<file path="src/rtl/ps2_scan_decoder.sv">
// PS/2 Set-2 scan decoder: parity check, E0/F0 prefix folding into {ext,brk,code}
// events, and a small first-word-fall-through event FIFO.
module ps2_scan_decoder #(
  parameter int FIFO_AW     = 2,
  parameter int TIMEOUT_CYC = 1000000,
  parameter int CNT_W       = 20
) (
  input  logic       reloj,
  input  logic       reset,
  input  logic       rx_done_tick,
  input  logic [7:0] rx_data,
  input  logic       rx_parity,
  input  logic       rd_en,
  output logic [7:0] key_code,
  output logic       key_ext,
  output logic       key_brk,
  output logic       fifo_empty,
  output logic       fifo_full,
  output logic       parity_err,
  output logic       overflow
);

  localparam int DEPTH = 1 << FIFO_AW;
  localparam logic [CNT_W-1:0] TO_LAST = CNT_W'(TIMEOUT_CYC - 1);

  typedef enum logic [1:0] {S_IDLE, S_EXT, S_BRK, S_EXTBRK} state_t;

  typedef struct packed {
    logic       ext;
    logic       brk;
    logic [7:0] code;
  } evt_t;

  state_t           r_st, w_st_nxt;
  logic [CNT_W-1:0] r_cnt, w_cnt_nxt;
  logic             w_par_ok, w_drop, w_push_req, w_push, w_pop;
  evt_t             w_evt;

  evt_t             r_mem [DEPTH];
  logic [FIFO_AW:0] r_wr, r_rd, w_wr_nxt, w_rd_nxt;
  logic             r_empty, r_full, r_perr, r_ovf;

  assign w_par_ok = ^{rx_data, rx_parity};
  assign w_drop   = rx_data inside {8'h00, 8'hAA, 8'hEE, 8'hFA, 8'hFE, 8'hFF};

  always_ff @(posedge reloj or posedge reset) begin
    if (reset) begin
      r_st  <= S_IDLE;
      r_cnt <= '0;
    end else begin
      r_st  <= w_st_nxt;
      r_cnt <= w_cnt_nxt;
    end
  end

  // Dropped codes fall through to the timeout branch so they neither reset
  // the prefix timer nor change state.
  always_comb begin
    w_st_nxt   = r_st;
    w_cnt_nxt  = r_cnt;
    w_push_req = 1'b0;
    w_evt.ext  = (r_st == S_EXT) || (r_st == S_EXTBRK);
    w_evt.brk  = (r_st == S_BRK) || (r_st == S_EXTBRK);
    w_evt.code = rx_data;
    if (rx_done_tick && !w_par_ok) begin
      w_st_nxt  = S_IDLE;
      w_cnt_nxt = '0;
    end else if (rx_done_tick && !w_drop) begin
      w_cnt_nxt = '0;
      case (r_st)
        S_IDLE: begin
          if (rx_data == 8'hE0)      w_st_nxt = S_EXT;
          else if (rx_data == 8'hF0) w_st_nxt = S_BRK;
          else                       w_push_req = 1'b1;
        end
        S_EXT: begin
          if (rx_data == 8'hF0)      w_st_nxt = S_EXTBRK;
          else if (rx_data != 8'hE0) begin
            w_push_req = 1'b1;
            w_st_nxt   = S_IDLE;
          end
        end
        S_BRK: begin
          if (rx_data == 8'hE0)      w_st_nxt = S_EXTBRK;
          else if (rx_data != 8'hF0) begin
            w_push_req = 1'b1;
            w_st_nxt   = S_IDLE;
          end
        end
        default: begin
          if (rx_data != 8'hE0 && rx_data != 8'hF0) begin
            w_push_req = 1'b1;
            w_st_nxt   = S_IDLE;
          end
        end
      endcase
    end else if (r_st != S_IDLE) begin
      if (r_cnt == TO_LAST) begin
        w_st_nxt  = S_IDLE;
        w_cnt_nxt = '0;
      end else begin
        w_cnt_nxt = r_cnt + 1'b1;
      end
    end else begin
      w_cnt_nxt = '0;
    end
  end

  // FIFO: a pop frees the slot in the same edge, so push-while-full is legal with rd_en.
  assign w_pop    = rd_en && !r_empty;
  assign w_push   = w_push_req && (!r_full || w_pop);
  assign w_wr_nxt = r_wr + {{FIFO_AW{1'b0}}, w_push};
  assign w_rd_nxt = r_rd + {{FIFO_AW{1'b0}}, w_pop};

  always_ff @(posedge reloj or posedge reset) begin
    if (reset) begin
      for (int i = 0; i < DEPTH; i++) r_mem[i] <= '0;
    end else if (w_push) begin
      r_mem[r_wr[FIFO_AW-1:0]] <= w_evt;
    end
  end

  always_ff @(posedge reloj or posedge reset) begin
    if (reset) begin
      r_wr    <= '0;
      r_rd    <= '0;
      r_empty <= 1'b1;
      r_full  <= 1'b0;
      r_perr  <= 1'b0;
      r_ovf   <= 1'b0;
    end else begin
      r_wr    <= w_wr_nxt;
      r_rd    <= w_rd_nxt;
      r_empty <= (w_wr_nxt == w_rd_nxt);
      r_full  <= (w_wr_nxt[FIFO_AW] != w_rd_nxt[FIFO_AW]) &&
                 (w_wr_nxt[FIFO_AW-1:0] == w_rd_nxt[FIFO_AW-1:0]);
      r_perr  <= rx_done_tick && !w_par_ok;
      r_ovf   <= w_push_req && r_full && !w_pop;
    end
  end

  assign {key_ext, key_brk, key_code} = r_mem[r_rd[FIFO_AW-1:0]];
  assign fifo_empty = r_empty;
  assign fifo_full  = r_full;
  assign parity_err = r_perr;
  assign overflow   = r_ovf;

endmodule

</file>
<file path="config.mk">
export PLATFORM = asap7
export DESIGN_NAME = ps2_scan_decoder
export DESIGN_NICKNAME = d
export VERILOG_FILES = /design/src/rtl/ps2_scan_decoder.sv
export SDC_FILE = /design/constraint.sdc
export NUM_CORES = 1
export LEC_CHECK = 0
export CAP_MARGIN = 20
export CORE_ASPECT_RATIO = 0.8
export CORE_UTILIZATION = 45
export CORNER = TC
export CTS_BUF_LIST = BUFx8_ASAP7_75t_R BUFx16f_ASAP7_75t_R
export DETAILED_ROUTE_END_ITERATION = 12
export DONT_BUFFER_PORTS = 1
export PLACE_DENSITY_LB_ADDON = 0.15
export RECOVER_POWER = 100
export SLEW_MARGIN = 20
export SYNTH_ARGS = -nofsm -noshare
export SYNTH_HDL_FRONTEND = slang
export SYNTH_SLANG_ARGS = --single-unit
</file>
<file path="constraint.sdc">
# times in ps, capacitances in fF
create_clock -name reloj -period 515 [get_ports reloj]
set_clock_uncertainty 10 [all_clocks]
set_input_delay 77.25 -clock reloj [delete_from_list [all_inputs] [get_ports reloj]]
set_output_delay 77.25 -clock reloj [all_outputs]
set_load 5 [all_outputs]
</file>
Word level (Yosys, flattened, before mapping)
Cells that the tools add are included.
{"block": "totals", "ff_bits": 72, "input_bits": 13, "output_inout_bits": 14, "wordCells": 105}
{"block": "classes", "add_sub_neg": 3, "order_cmp": 3, "n_eq_ne": 20, "n_mux": 32, "bitwise_logic": 2, "n_reduce_logical": 25}
{"cell": "20-bit two-way mux", "count": 4}
{"cell": "8-bit equality test, second input constant", "count": 7}
{"cell": "40-bit bitwise mux", "count": 1}
{"cell": "10-bit two-way mux", "count": 3}
{"cell": "2-bit two-way mux", "count": 11}
{"cell": "20-bit by 1-bit adder with 20-bit output, second input constant", "count": 1}
{"cell": "10-bit binary-select mux with 2-bit select", "count": 1}
{"cell": "10-bit demux with 2-bit select", "count": 1}
{"cell": "20-bit equality test, second input constant", "count": 1}
{"cell": "8-bit inequality test, second input constant", "count": 2}
{"cell": "5-bit by 3-bit inequality test with 1-bit output, second input constant", "count": 2}
{"cell": "1-bit logical AND", "count": 9}
{"cell": "1-bit two-way mux", "count": 9}
{"cell": "9-bit XOR reduction", "count": 1}
{"cell": "8-bit zero test", "count": 1}
{"cell": "3-bit by 1-bit adder with 3-bit output", "count": 2}
{"cell": "3-bit greater-or-equal comparator, second input constant", "count": 2}
{"cell": "6-bit by 4-bit inequality test with 1-bit output, second input constant", "count": 1}
{"cell": "2-bit inverter with 3-bit output", "count": 2}
{"cell": "2-bit one-hot mux with 3 select lines", "count": 1}
{"cell": "6-bit AND reduction", "count": 1}
{"cell": "3-bit nonzero test", "count": 2}
{"cell": "6-bit nonzero test", "count": 1}
{"cell": "1-bit zero test", "count": 5}
{"cell": "11 further kinds", "count": 14}

Logic depth before layout (Yosys ltp)
Gate-level depths: netlist (run 1).
{"block": "logic_depth", "word_depth": 10, "ltp_mapped": 10, "depth_no_buf": 7}

Worst setup path before layout (run 1)
No wires, ideal clock.
{"block": "synth_timing", "path_type": "register to register", "startpoint": "reg r_cnt[0]", "endpoint": "reg r_cnt[19]", "setup_ps": 18.5, "t_arrival_ps": 368.8, "t_required_ps": 486.5, "slack_ps": 117.7, "stages_incl_launch_ff": 8, "synth_period_minus_slack_ps": 397.3, "cell_sequence": "DFFASRHQNx1 > OR5x1 > OR4x1 > OR4x1 > OR3x1 > OR3x1 > XOR2x2 > AND2x4"}
{"block": "synth_via", "elab_chain_cells": 5, "elab_cells_between_ends": 6}
{"item": "start, declared", "line": "35", "rtl": "logic [CNT_W-1:0] r_cnt, w_cnt_nxt;"}
{"item": "start signal, assigned", "line": "52", "rtl": "r_cnt <= w_cnt_nxt;"}
{"item": "20-bit by 1-bit adder with 20-bit output / 20-bit equality test (equally long branches)", "line": "102, 98"}
{"item": "20-bit two-way mux (*)", "line": "98", "rtl": "if (r_cnt == TO_LAST) begin"}
{"item": "20-bit two-way mux (*)", "line": "97", "rtl": "end else if (r_st != S_IDLE) begin"}
{"item": "20-bit two-way mux (*)", "line": "68", "rtl": "end else if (rx_done_tick && !w_drop) begin"}
{"item": "20-bit two-way mux (*)", "line": "65", "rtl": "if (rx_done_tick && !w_par_ok) begin"}
{"item": "named net w_cnt_nxt[19]", "line": "35"}
The timed path passes the listed nets; every way through them passes the cells marked *.
A chain may end at the register's enable or synchronous reset.

Worst setup path after layout (run 1)
{"block": "layout_timing", "startpoint": "reg r_rd[1]", "endpoint": "out key_code[6]"}
{"block": "layout_via", "elab_chain_cells": 4}
{"item": "start, declared", "line": "40", "rtl": "logic [FIFO_AW:0] r_wr, r_rd, w_wr_nxt, w_rd_nxt;"}
{"item": "start signal, assigned", "line": "133", "rtl": "r_rd <= w_rd_nxt;"}
{"item": "2-bit inverter with 3-bit output (implied by the code)", "line": "142", "rtl": "assign {key_ext, key_brk, key_code} = r_mem[r_rd[FIFO_AW-1:0]];"}
{"item": "10-bit binary-select mux with 2-bit select", "line": "142"}
{"item": "10-bit two-way mux (implied by the code) (2 in a row)", "line": "142"}
{"item": "end, declared", "line": "14", "rtl": "output logic [7:0] key_code,"}
Every way passes these cells. The select of a mux whose other input is x is not followed.

==> impl_results.md, run 1 <==
- DR WL M4: 90 um
- Worst Path Buf+Inv: 1
- Required @ worst endpoint: 428 ps
- Die span in x: 14.6 um
- Post-Syn Instances: 396
- Cts hold-fix bufs: 0
- Tmin final: 426 ps
- Hold_ws: 16.5 ps
- Max_slew headroom: 21.2%
- Synth top area cells: DFFASRHQNx1 (48%), NAND2x1 (10%), OA21x2 (7.5%)
- Drt via density: 6.76
- Port Buffers: 0
- DRT Wirelength: 1040 um
- Worst path cell trace: BUFx2 -> NOR2x1 -> AO21x1 -> AO21x1
- Critical Path AT: 339 ps
- Register area share after synthesis: 47.6%
- Synth area leader: DFFASRHQNx1
- Largest net degree at the start of global routing: 57
- Clock transition at the registers of the reported paths: 17 ps
- Die area: 177 um^2
- Share of layout cells above drive strength 1: 24.9%
- Synthesis-stage register bit count: 72
- Worst skew pair latency: 54 ps
- Core area: 126 um^2
- CTS Buf Count: 9
- Setup Viol. Count Final: 0
- Post-detail-place hpwl: 721 um
- Post-synthesis cell area: 57.4 um^2
- Largest stage delay, worst path: 89 ps
- Vias in the first global route: 3263
- 1st-pass router iterations: 4
- Starting Density: 45.7%
- Setup CP Type: reg -> out
- Gr usage total: 7.53%
- GRT overflow: 0
- GP Congestion: 0.558
- DR vias: 3644
- Share of the synthesized area in the top cell type: 47.6%
- Top cell family by delay on the critical path: buffers and inverters
- Diode count: 0
- VDD IR-drop max: 0.00260 V
- Synth unique cells: 27
- Mean Syn Cell Area: 0.145 um^2
- Max-slew violation count: 0
- Count leader, synth: DFFASRHQNx1
- IO Count: 27
- Synth warnings: 1
- Max Clk Rate: 2350 MHz
- Critical path peak fanout: 40
- Ys async rst share: 100%
- Leak: 0.0398 uW
- DR WL/cell: 1.94 um
- First-pass GRT wire length: 1670 um
- Setup bufs post-CTS: 0
- Synth Flop Type: DFFASRHQNx1
- Setup TNS: 0 ps
- Final Hold Fails: 0
- Die Height: 12.1 um
- Initial drt markers: 120
- Largest buffer count on any clock path: 2
- CTS tree: built
- Reg2reg path depth: 7
- CTS sink cnt: 72
- Number of antenna-violating nets in the routed design: 0
- Hold Crit Depth: 1
- Rows: 37
- Area Growth Syn to Fin: 10.5%
- Stages on the worst setup path: 4
- Status: completed
- Worst Setup End Kind: output port
- Worst slew pin tran: 252 ps
- Period utilisation layout: 82.7%
- Top cell by count, worst path: AO21x1
- H-tree depth: 3
- Post-route M2 wirelength: 448 um
- Drt drc: 0
- CTS root buf: BUFx8
- Worst hold path class: in -> reg
- Commonest cells in the synthesized netlist: DFFASRHQNx1 (72), NAND2x1 (67), OA21x2 (42)
- RSZ-0062 raised after global routing: no
- Power Dens Cells: 11700 nW/um^2
- Wire length on M3: 480 um
- CP max stage cell: BUFx2
- Final core utilization: 50.5%
- Cts repair resizes: 0
- Startpoint types: register
- Nets@finish: 473
- Max-Cap Viols: 0
==> final cells by class <==
type / instances / area, um^2
well taps: 74 / 2.16
repair buffers: 7 / 0.510
multi-input cells: 259 / 26.5
clock inverters: 7 / 0.583
flip-flops and latches: 72 / 27.3
tie cells: 72 / 3.15
clock buffers: 9 / 1.57
inverters: 39 / 1.71
fillers: 688 / 62.3
==> stage by stage <==
| stage | power [uW] | setup WS (ps) | std cells | instance area, um^2 |
|---|---|---|---|---|
| 6_report | 743 | 89.0 | 539 | 63.4 |
| 3_3_place_gp | 614 | 99.2 | 523 | 61.5 |
| 2_1_floorplan | 595 | 118 | 467 | 60.5 |
| 4_1_cts | 749 | 98.7 | 539 | 63.7 |
| 3_5_place_dp | 617 | 94.2 | 523 | 61.5 |
| 5_1_grt | 770 | 78.9 | 539 | 63.4 |
==> cell families after synthesis <==
logic type / share of synthesized area, %
AND/OR/NAND/NOR: 23.3
AO/OA/AOI/OAI: 16.3
flip-flops: 47.6
XOR/XNOR: 6.48
buffers and inverters: 6.25
other: 0.0762
==> power by group <==
part | internal (uW) | switching [uW]
sequential | 221 | 42.6
clock | 65.7 | 66.2
combinational | 169 | 179
total | 455 | 288
==> placed cells by master, fill, tap and decap left out, drive strengths merged, types with 14 or more instances in the layout <==
master	instances
INV	46
XNOR2	14
NAND2	67
BUF	16
TIEHI	72
AND3	17
OA21	42
DFFASRHQN	72
AO21	25
NOR2	15
==> worst paths after layout <==
path / startpoint / to / slack [ps]
worst max-delay path: r_rd[1] / key_code[6] / 89
worst min-delay path: rx_done_tick / parity_err / 17
worst max register to register: r_cnt[0] / r_cnt[19] / 97
worst min register to register: r_mem[6] / r_mem[6] / 61
max in group asynchronous: reset / fifo_empty / 235
min in group asynchronous: reset / r_cnt[0] / 27
==> flip-flops by register name (all words and copies together), names as in the netlist <==
name        flops
r_st            2
r_rd            3
overflow        1
r_wr            3
fifo_empty      1
fifo_full       1
parity_err      1
r_cnt          20
r_mem          40
==> metal layers <==
layer  share of wire [%]  GRT usage (%)  vias to the layer above
M1                     -              -                     1362
M2                    43           18.3                     2103
M3                    46           13.6                      145
M4                   8.6           3.36                       34
M5                   2.4           2.14                        0
M6                     0              0                        0
M7                     0              0                        -
Power figures use the tool's default switching activity.
==> run 2, diff against run 1 <==
==> constraint.sdc (replaced) <==
# times in ps, capacitances in fF
create_clock -name reloj -period 383 [get_ports reloj]
set_clock_uncertainty 10 [all_clocks]
set_input_delay 57.45 -clock reloj [delete_from_list [all_inputs] [get_ports reloj]]
set_output_delay 57.45 -clock reloj [all_outputs]
set_load 5 [all_outputs]
==> impl_results.md, run 2 (synthesis results as in run 1) <==
- Drt via density: 6.59 (-2.5%)
- Biggest regs: r_mem: 40 flops, r_cnt: 20 flops
- Worst Hold End: parity_err
- VDD IR-drop max: 0.00350 V (+35%)
- Critical Path AT: 383 ps (+45 ps)
- Hold path start: rx_done_tick
- FF-to-FF End: r_cnt[19]
- Reg2reg path depth: 7 (unchanged)
- Logic pwr share: 46.7% (about the same)
- GP Congestion: 0.554 (-0.82%)
- Internal: 631 uW (+39%)
- Setup TNS: 0 ps (unchanged)
- Max-Cap Viols: 0 (unchanged)
- DR WL/cell: 1.82 um (-6.0%)
- IO Count: 27 (unchanged)
- Cts repair resizes: 0 (unchanged)
- DR WL M4: 120 um (+33%)
- Post-detail-place hpwl: 692 um (-4.0%)
- Max Clk Rate: 2800 MHz
- Die Height: 12.1 um (unchanged)
- Sw frac: 37.6% (-1.1 points)
- Tmin final: 357 ps
- Reg2reg start: r_cnt[3]
- Worst Setup End Kind: register
- Required @ worst endpoint: 410 ps (-18 ps)
- Core area: 126 um^2 (unchanged)
- Final Hold Fails: 0 (unchanged)
- Worst hold path class: in -> reg
- FF-to-FF setup slack: 26 ps (-71 ps)
- Status: completed
- Leak: 0.0425 uW (+6.8%)
- Setup CP Type: reg -> reg
- Hold Crit Depth: 2 (+1)
- Pwr Total: 1010 uW (+36%)
- Multi-input logic area: 26.5 um^2 (unchanged)
- Top cell family by delay on the critical path: simple AND/OR/NAND/NOR gates
- Hold_ws: 13.1 ps (-3.45 ps)
- Fillers: 648 (-5.8%)
- Final core utilization: 52.1% (+1.6 points)
- Max_slew headroom: 42.4% (+21 points)
- Vias in the first global route: 3275 (+0.37%)
- Critical path peak fanout: 3 (-93%)
- Nets@finish: 497 (+5.1%)
- CTS tree: built
- Worst Path Buf+Inv: 0 (-1)
- Initial drt markers: 99 (-18%)
- CTS sink cnt: 72 (unchanged)
- Largest stage delay, worst path: 66 ps (-23 ps)
- Largest buffer count on any clock path: 2 (unchanged)
- GRT overflow: 0 (unchanged)
- Part of the power in registers: 35.0% (-0.5 points)
- Number of antenna-violating nets in the routed design: 0 (unchanged)
- Period utilisation layout: 93.1%
- H-tree depth: 3 (unchanged)
- Wire length on M3: 439 um (-8.5%)
- DRT Wirelength: 1030 um (-1.8%)
- Diode count: 0 (unchanged)
- Share of layout cells above drive strength 1: 28.8% (+3.9 points)
- DR vias: 3710 (+1.8%)
- Die span in x: 14.6 um (unchanged)
- Largest net degree at the start of global routing: 41 (-28%)
- Clock power share: 18.3% (+0.6 points)
- CP max stage cell: DFFASRHQNx1
- Setup Viol. Count Final: 0 (unchanged)
- Clock transition at the registers of the reported paths: 15 ps (-2 ps)
- Startpoint types: register
- Die area: 177 um^2 (unchanged)
- Rows: 37 (unchanged)
- Starting Density: 45.7% (unchanged)
- 1st-pass router iterations: 3 (-1)
- Number of flip-flops in the largest register: 40 (unchanged)
- CTS Buf Count: 9 (unchanged)
- Area Growth Syn to Fin: 14.0%
- Power Dens Cells: 15500 nW/um^2 (+32%)
- RSZ-0062 raised after global routing: no
- Worst skew pair latency: 54 ps (about the same)
- Worst path cell trace: OR5x1 -> OR4x1 -> OR4x1 -> OR3x1 -> OR3x1 -> XOR2x2 -> AND2x4
- Drt drc: 0 (unchanged)
- Port Buffers: 0 (unchanged)
- Psw: 381 uW (+32%)
- Worst slew pin tran: 184 ps (-68.0 ps)
- Most frequent cells in the layout: DFFASRHQNx1 (72), TIEHIx1 (72), NAND2x1 (67)
- Max-slew violation count: 0 (unchanged)
- CTS root buf: BUFx8
- Gr usage total: 7.52% (about the same)
- First-pass GRT wire length: 1670 um (-0.18%)
- Most flops, register: r_mem
- Post-route M2 wirelength: 440 um (-1.8%)
- Register area: 27.3 um^2 (unchanged)
[run 2: cell count changes in the layout (fill, tap and decap cells not counted), sizes merged]
cell  delta
INV      -2
BUF     +26
[run 2: per-layer routing]
| metal | track usage [%] | part of all wire [%] | vias up |
|---|---|---|---|
| M1 | - | - | 1409 |
| M2 | 19.2 | 43 | 2080 |
| M3 | 12.6 | 43 | 186 |
| M4 | 3.79 | 12 | 35 |
| M5 | 1.95 | 2.4 | 0 |
| M6 | 0 | 0 | 0 |
| M7 | 0 | 0 | - |
[run 2: timing repair]
action,CTS,global route
setup buffers,0,0
endpoints found under the hold margin,44,3
hold buffers,13,1
[run 2: cell type report]
type	instances	area share, %
Multi-Input combinational cell	259	40.4
Inverter	39	2.61
Clock inverter	5	0.557
Sequential cell	72	41.7
Timing Repair Buffer	31	3.63
Clock buffer	11	2.94
Tie cell	72	4.81
Tap cell	74	3.30
[run 2: metrics by stage]
stage	cells	area, um^2	worst slack [ps]
floorplan	467	60.5	-14.3
global placement	533	62.3	29.4
detailed placement	533	62.3	27.6
CTS	562	65.6	24.1
global route	563	65.4	17.1
finish	563	65.4	26.3
[run 2: how the worst max path moves through the flow]
stage	start	to	slack [ps]	cells after the start
5_1_grt	r_cnt[3]	r_cnt[19]	17	7
4_1_cts	r_cnt[2]	r_cnt[19]	24	7
3_3_place_gp	r_cnt[2]	r_cnt[19]	29	7
2_1_floorplan	r_cnt[0]	r_cnt[19]	-14	7
6_report	r_cnt[3]	r_cnt[19]	26	7
3_5_place_dp	r_cnt[2]	r_cnt[19]	28	7
[run 2: power groups by stage]
stage | logic (uW) | registers, uW | clock network, uW
2_1_floorplan | 451 | 350 | 0
3_3_place_gp | 470 | 358 | 0
3_5_place_dp | 473 | 359 | 0
4_1_cts | 479 | 355 | 188
5_1_grt | 499 | 359 | 195
6_report | 473 | 355 | 185
[run 2: worst reg2reg max path, stage delays in order, from the launching register on]
cell and delay, ps:
DFFASRHQNx1 66, OR5x1 55, OR4x1 43, OR4x1 43, OR3x1 34, OR3x1 35
XOR2x2 37, AND2x4 18
